[config.mk]
export PLATFORM = ihp-sg13g2
export DESIGN_NAME = image_framer
export DESIGN_NICKNAME = d
export VERILOG_FILES = /design/src/rtl/image_framer.sv
export SDC_FILE = /design/constraint.sdc
export NUM_CORES = 2
export LEC_CHECK = 0
export BUFFER_PORTS_ARGS = -buffer_cell sg13g2_buf_4
export CORE_UTILIZATION = 31
export DETAILED_ROUTE_END_ITERATION = 16
export PLACE_DENSITY = 0.5
export SYNTH_ARGS = -nofsm -noshare
export SYNTH_HDL_FRONTEND = slang
export SYNTH_SLANG_ARGS = --single-unit
[constraint.sdc]
create_clock -name clk -period 1.8 [get_ports clk]
set_input_delay 0.09 -clock clk [delete_from_list [all_inputs] [get_ports clk]]
set_output_delay 0.09 -clock clk [all_outputs]
set_load 0.01 [all_outputs]
[src/rtl/image_framer.sv]
// Binarizes a raster pixel stream into a LENGTH x WIDTH image.
// Publishes each completed frame with a one-cycle init_out pulse.
module image_framer #(
    parameter int LENGTH = 32,
    parameter int WIDTH  = 32,
    parameter int PIX_W  = 8
) (
    input  logic                           clk,
    input  logic                           rst,
    input  logic                           pix_valid,
    output logic                           pix_ready,
    input  logic [PIX_W-1:0]               pix_data,
    input  logic                           pix_sof,
    input  logic [PIX_W-1:0]               threshold,
    output logic [LENGTH-1:0][WIDTH-1:0]   image,
    output logic                           init_out,
    output logic                           frame_err,
    output logic [15:0]                    frame_count,
    output logic                           busy
);

    localparam int RW = (LENGTH > 1) ? $clog2(LENGTH) : 1;
    localparam int CW = (WIDTH > 1) ? $clog2(WIDTH) : 1;

    typedef enum logic [1:0] {IDLE, FILL, DONE} state_t;

    state_t                       state;
    logic [LENGTH-1:0][WIDTH-1:0] fill;
    logic [RW-1:0]                row;
    logic [CW-1:0]                col;
    logic [PIX_W-1:0]             thr_q;

    logic             accept;
    logic             wr_en;
    logic             last;
    logic             pix_bit;
    logic [PIX_W-1:0] thr_use;
    logic [RW-1:0]    wr_r;
    logic [RW-1:0]    nxt_r;
    logic [CW-1:0]    wr_c;
    logic [CW-1:0]    nxt_c;

    assign pix_ready = (state != DONE);
    assign busy      = (state == FILL);

    // An SOF pixel always lands at [0][0] and uses the fresh threshold.
    always_comb begin
        accept  = pix_valid && pix_ready;
        wr_en   = accept && (pix_sof || state == FILL);
        thr_use = pix_sof ? threshold : thr_q;
        pix_bit = (pix_data >= thr_use);
        wr_r    = pix_sof ? '0 : row;
        wr_c    = pix_sof ? '0 : col;
        last    = (wr_r == RW'(LENGTH - 1)) && (wr_c == CW'(WIDTH - 1));
        nxt_r   = wr_r;
        nxt_c   = wr_c + 1'b1;
        if (wr_c == CW'(WIDTH - 1)) begin
            nxt_c = '0;
            nxt_r = wr_r + 1'b1;
        end
    end

    always_ff @(posedge clk or negedge rst) begin
        if (!rst) begin
            state       <= IDLE;
            fill        <= '0;
            image       <= '0;
            row         <= '0;
            col         <= '0;
            thr_q       <= '0;
            init_out    <= 1'b0;
            frame_err   <= 1'b0;
            frame_count <= '0;
        end else begin
            init_out  <= 1'b0;
            frame_err <= 1'b0;
            if (wr_en) begin
                fill[wr_r][wr_c] <= pix_bit;
                if (pix_sof) thr_q <= threshold;
                if (last) begin
                    state <= DONE;
                    row   <= '0;
                    col   <= '0;
                end else begin
                    state <= FILL;
                    row   <= nxt_r;
                    col   <= nxt_c;
                end
            end
            if (state == FILL && accept && pix_sof) frame_err <= 1'b1;
            if (state == DONE) begin
                image       <= fill;
                init_out    <= 1'b1;
                frame_count <= frame_count + 16'd1;
                state       <= IDLE;
            end
        end
    end

endmodule

* Yosys cells after proc, flatten, opt, wreduce, memory -nomap -nowiden
Index checks and enable logic that the tools add are counted.
** Word-level totals
- Flip-flop bits (word level) :: 2086
- Input bits :: 20
- Output and inout bits :: 1044
- Word-level logic and storage cells :: 110
** Operators by class
- Add/sub/neg operators :: 3
- $lt $le $gt $ge :: 5
- Equality and inequality tests :: 5
- Muxes and demuxes :: 17
- Reductions and logical operators :: 9
** Operator list (count)
- 1024-bit bitwise mux :: 1
- 32-bit demux with 5-bit select :: 1
- 32-bit two-way mux :: 1
- 5-bit two-way mux :: 6
- 16-bit by 1-bit adder with 16-bit output, second input constant :: 1
- 5-bit by 6-bit < comparator with 1-bit output, second input constant :: 2
- 5-bit by 1-bit adder with 5-bit output, second input constant :: 2
- 5-bit equality test, second input constant :: 2
- 5-bit by 1-bit greater-or-equal comparator with 1-bit output, second input constant :: 2
- 8-bit greater-or-equal comparator :: 1
- 8-bit two-way mux :: 1
- 1-bit logical AND :: 7
- 2-bit two-way mux :: 3
- 1-bit demux with 5-bit select :: 1
- 1-bit two-way mux :: 3
- 2-bit by 1-bit equality test with 1-bit output, second input constant :: 1
- 2-bit equality test, second input constant :: 1
- 2-bit inequality test, second input constant :: 1
- 2-bit nonzero test :: 1
- 1-bit logical OR :: 1

* Depth between registers and ports, before layout
- Word-level depth :: 8
- Mapped depth :: 13
- Gate-level depth less buffers :: 6

* Least setup slack after synthesis
No wires, ideal clock.
- Path type :: register to register
- Start :: register state[0]
- End :: register fill[186] (netlist name)
- Library setup time :: 122 ps
- Arrival :: 1394 ps
- Data required time :: 1678 ps
- Path slack :: 284 ps
- Stages on the path, launching flop included :: 14
- Buffers on the path :: 7
- Clock period less this slack :: 1516 ps
- Cell sequence :: dfrbpq_1 buf_8 nand2b_2 buf_8 a21o_2 buf_8 and2_1 buf_8 nand3_1 buf_4 buf_16 buf_16 nor3_2 mux2_1
** Between the ends
- Longest elaborated chain between the ends :: 3
- Elaborated cells between the ends (all ways) :: 5
- Those cells by class :: eq/ne: 2; reduce/logical: 3
** RTL lines
- start: declaration :: RTL line 27 : state_t state;
- start signal: assignment :: RTL line 65 : state <= IDLE;
- start signal: assignment :: RTL line 81 : state <= DONE;
- start signal: assignment :: RTL line 85 : state <= FILL;
- 2-bit inequality test / 2-bit by 1-bit equality test with 1-bit output (equally long branches) :: RTL line 43, 49
- 1-bit logical AND / 1-bit logical OR (equally long branches) :: RTL line 48, 49
- 1-bit logical AND * :: RTL line 49 : wr_en = accept && (pix_sof || state == FILL);
- end signal: indexed assignment :: RTL line 78 : fill[wr_r][wr_c] <= pix_bit;
- end: declaration :: RTL line 28 : logic [LENGTH-1:0][WIDTH-1:0] fill;
Every way passes the cells marked *; elsewhere a longest branch is shown, timed or not.
A chain may end at the register's enable or synchronous reset.

* Final worst setup path
- Start :: input port pix_sof
- End :: register fill[924] (netlist name)
** Between the ends
- Longest elaborated chain between the ends :: 8
- Elaborated cells between the ends (all ways) :: 17
- Those cells by class :: order compare: 5; mux: 8; reduce/logical: 4
** RTL lines
- start: declaration :: RTL line 13 : input logic pix_sof,
- 5-bit two-way mux :: RTL line 53 : wr_c = pix_sof ? '0 : col;
- 5-bit by 6-bit < comparator with 1-bit output (implied by the code) / 5-bit by 1-bit greater-or-equal comparator with 1-bit output (equally long branches) :: RTL line 78
- 1-bit logical AND (implied by the code) :: RTL line 78
- 1-bit two-way mux (implied by the code) :: RTL line 78
- 1-bit demux with 5-bit select :: RTL line 78
- 32-bit two-way mux (implied by the code) :: RTL line 78
- 32-bit demux with 5-bit select :: RTL line 78
- 1024-bit bitwise mux :: RTL line 78
Parallel ways exist; a longest one is shown, timed or not.

==> metrics.md <==
| Metric | Value |
|---|---|
| Status | `complete, but fails checks` |
| Failing checks | `max-fanout violations` |
| Final setup fails | `0` |
| Worst path slowest cell | `dlygate4sd3_1` |
| Total I/O pin count | `1064` |
| All-Layer GR Usage | `a little under 10%` |
| Max Slew Vio Count | `0` |
| Root Buffer | `buf_16` |
| Routed vias/inst | `6.61` |
| Worst Reg-to-Reg Cells | `11` |
| Fin cells | `between 9000 and 10000` |
| Worst setup EP type | `flip-flop` |
| Most frequent cells in the layout | `dfrbpq_1 (2084), mux2_1 (1619), buf_4 (1286)` |
| Routability cong. | `0.576` |
| Hold WS | `between 100 and 150 ps` |
| Tap cells | `0` |
| Fin. Hold Viols | `0` |
| CP Launch Type | `primary input` |
| Slew HR | `~86%` |
| Residual DRC | `0` |
| Ant diodes | `0` |
| Worst-case clock buffer depth | `4` |
| CORE AREA | `about 530000 µm²` |
| Layout Nets | `9016` |
| CTS tree | `done` |
| Synth Register Bits | `between 2000 and 2500` |
| Port Buf Inserts | `between 1000 and 1500` |
| Layout area overhead | `24.9%` |
| Syn Std Cell Area | `around 160000 µm²` |
| Mean routed wirelength per cell | `a little over 50 µm` |
| Placed Instances | `~8600` |
| Number of global-route vias before repair | `around 65000` |
| DR vias | `between 50000 and 60000` |
| Gr ovfl total | `0` |
| # rows | `192` |
| WS Path Type | `primary input to flip-flop` |
| Ys Warns | `1` |
| Worst-case vdd ir drop | `around 15 mV` |
| Worst Path Buf+Inv | `9` |
| Sequential share of power | `55.3%` |
| Cts bufs inserted | `330` |
| Initial antenna violation count | `5` |
| Sw Share | `16.0%` |
| Crit Path Max Fanout | `8` |
| Cell-internal power | `roughly 96 mW` |
| Count of clock tree sinks | `2086` |
| Top Family by Delay on Critical Path | `buffers and inverters` |
| CP Cell Sequence | `dlygate4sd3_1 > buf_4 > buf_16 > buf_4 > buf_4 > nand2b_2 > nor2_1 > buf_4 > nand2_1 > buf_8 > buf_2 > buf_1 > or3_1 > o21ai_1` |
| Clock transition at path regs | `~30 ps` |
| Chip height | `764 µm` |
| Fin util | `between 30 and 40%` |
| Clock skew | `23.9 ps` |
| Seq/Total Area, Yosys | `62.0%` |
| Commonest non-fill, non-tap cell in the layout | `dfrbpq_1` |
| Die W | `about 760 µm` |
| Cell repeated most along the worst path | `buf_4` |
| Final WS setup | `about 20 ps` |
| Fillers | `approximately 30000` |
| Die ar. | `584000 µm²` |
| Worst skew pair latency | `between 400 and 500 ps` |
| First-pass GRT wire length | `between 600 and 700 mm` |
| Initial Util | `a little under a third` |
| Mapped Cells | `~6600` |
| Critical path data required time | `around 2200 ps` |
| ANT nets after route | `0` |
| CP peak stage delay | `370 ps` |
| Dpl ws | `-572 ps` |
| Max-fanout violation count | `4` |
| Final WL | `roughly 460 mm` |
| Fin crit period | `between 1500 and 2000 ps` |
| Initial DRC count | `3124` |
| Sw Pwr | `roughly 18 mW` |
| Logic gate share of total power | `3.8%` |
| Yosys cell types | `37` |
| Fin crit share | `roughly 100%` |
| Leakage | `22000 nW` |
| Class of the worst hold path | `primary input to async pin` |
| Clock Power Share | `between 40% and 50%` |
| Stages on the worst setup path | `14` |
| Syn avg cell area | `~25 µm²` |
| Worst slew pin tran | `343 ps` |
| RSZ-0062 raised after global routing | `yes` |
| PwrDens | `between 500 and 600 nW/µm²` |
| Syn Nets | `6631` |
| Largest net degree at the start of global routing | `17` |
| Fmax | `between 500 and 600 MHz` |
| Hpwl dp | `approximately 370 mm` |
| Number of max-cap violations | `0` |
| TritonRoute pass-1 iters | `5` |
| H-tree depth | `6` |
| Arrival time at the worst endpoint | `between 2000 and 2500 ps` |
| Share of cells above drive strength 1 | `26.5%` |
-- power by group through the flow --
stage / combinational, mW / clock (mW) / sequential [mW]
finish: 4.28 / 46.7 / 63.1
global route: 4.67 / 48.6 / 63.0
CTS: 4.18 / 46.8 / 63.1
detailed placement: 4.12 / 0 / 63.6
global placement: 4.07 / 0 / 63.6
floorplan: 2.12 / 0 / 63.6
-- worst paths after layout --
| check | start | endpoint | slack [ps] |
|---|---|---|---|
| worst max-delay path | pix_sof | fill[924] | 20 |
| worst min-delay path | rst | image[547] | 140 |
| worst max register to register | state[0] | fill[886] | 100 |
| worst min register to register | frame_count[15] | frame_count[15] | 280 |
| max in group asynchronous | rst | fill[784] | 880 |
| min in group clk | threshold[0] | thr_q[0] | 200 |
-- cells in the mapped netlist (all sizes together) --
cell	count	area (µm²)
a22oi	2	21.7
or3	444	5640
nand2b	18	174
nor2	36	334
xor2	6	87.1
and3	1	12.7
nand3b	1	12.7
nand4	8	87.1
nand2	55	421
a21o	6	78.0
dfrbpq	2086	102000
inv	14	78.0
xnor2	12	174
o21ai	901	8170
nand3	89	807
mux2	1619	29400
nor2b	12	116
nor3	505	5750
buf	749	10800
a21oi	8	78.0
and4	3	43.5
and2	23	209
nor4	1	10.9
or2	10	90.7
a221oi	2	29.0
-- cells by family after synthesis --
| logic type | after synthesis | synth area share, % |
|---|---|---|
| DFF | 2086 | 62.0 |
| muxes | 1619 | 17.8 |
| and+or+nand+nor | 1206 | 8.32 |
| AOI/OAI and AO/OA | 919 | 5.09 |
| buffers and inverters | 763 | 6.60 |
| xor gates and xnor gates | 18 | 0.159 |
-- per-layer routing --
metal	vias to the layer above	global-route usage (%)	wire [µm]
Metal5	-	0	60
Metal4	11	0.0727	5580
Metal2	29000	20.8	218000
Metal1	30100	-	-
Metal3	803	18.3	237000
-- area by class of cell --
cell class | instances | area, µm² | area share (%)
repair buffers | 2802 | 34000 | 16.5
flip-flops and latches | 2086 | 102000 | 49.7
clock inverters | 1 | 7.26 | 0.00353
multi-input cells | 3762 | 51900 | 25.2
inverters | 14 | 78.0 | 0.0379
clock buffers | 389 | 17600 | 8.57
-- metrics by stage --
| step | power (mW) | area, µm² | setup TNS [ps] |
|---|---|---|---|
| after floorplan | 65.7 | 165000 | 0 |
| after global placement | 67.6 | 187000 | -74470 |
| after detailed placement | 67.7 | 187000 | -81320 |
| after CTS | 114 | 205000 | -3.15 |
| after global routing | 116 | 206000 | -94.6 |
| final | 114 | 206000 | 0 |
-- state kept, by name, summed over array words and instances, names as in the netlist --
register,flops
frame_count,16
state,2
init_out,1
fill,1024
col,5
row,5
frame_err,1
thr_q,8
image,1024
-- what timing repair did --
item                       4_1_cts  5_1_grt
setup buffers                   14       17
hold buffers                    12        0
hold endpoints to repair        19        0
pin swaps                        5       14
resized for setup               22      117
setup endpoints to repair      708      712
Note: power is estimated with default switching activity, not from simulation.
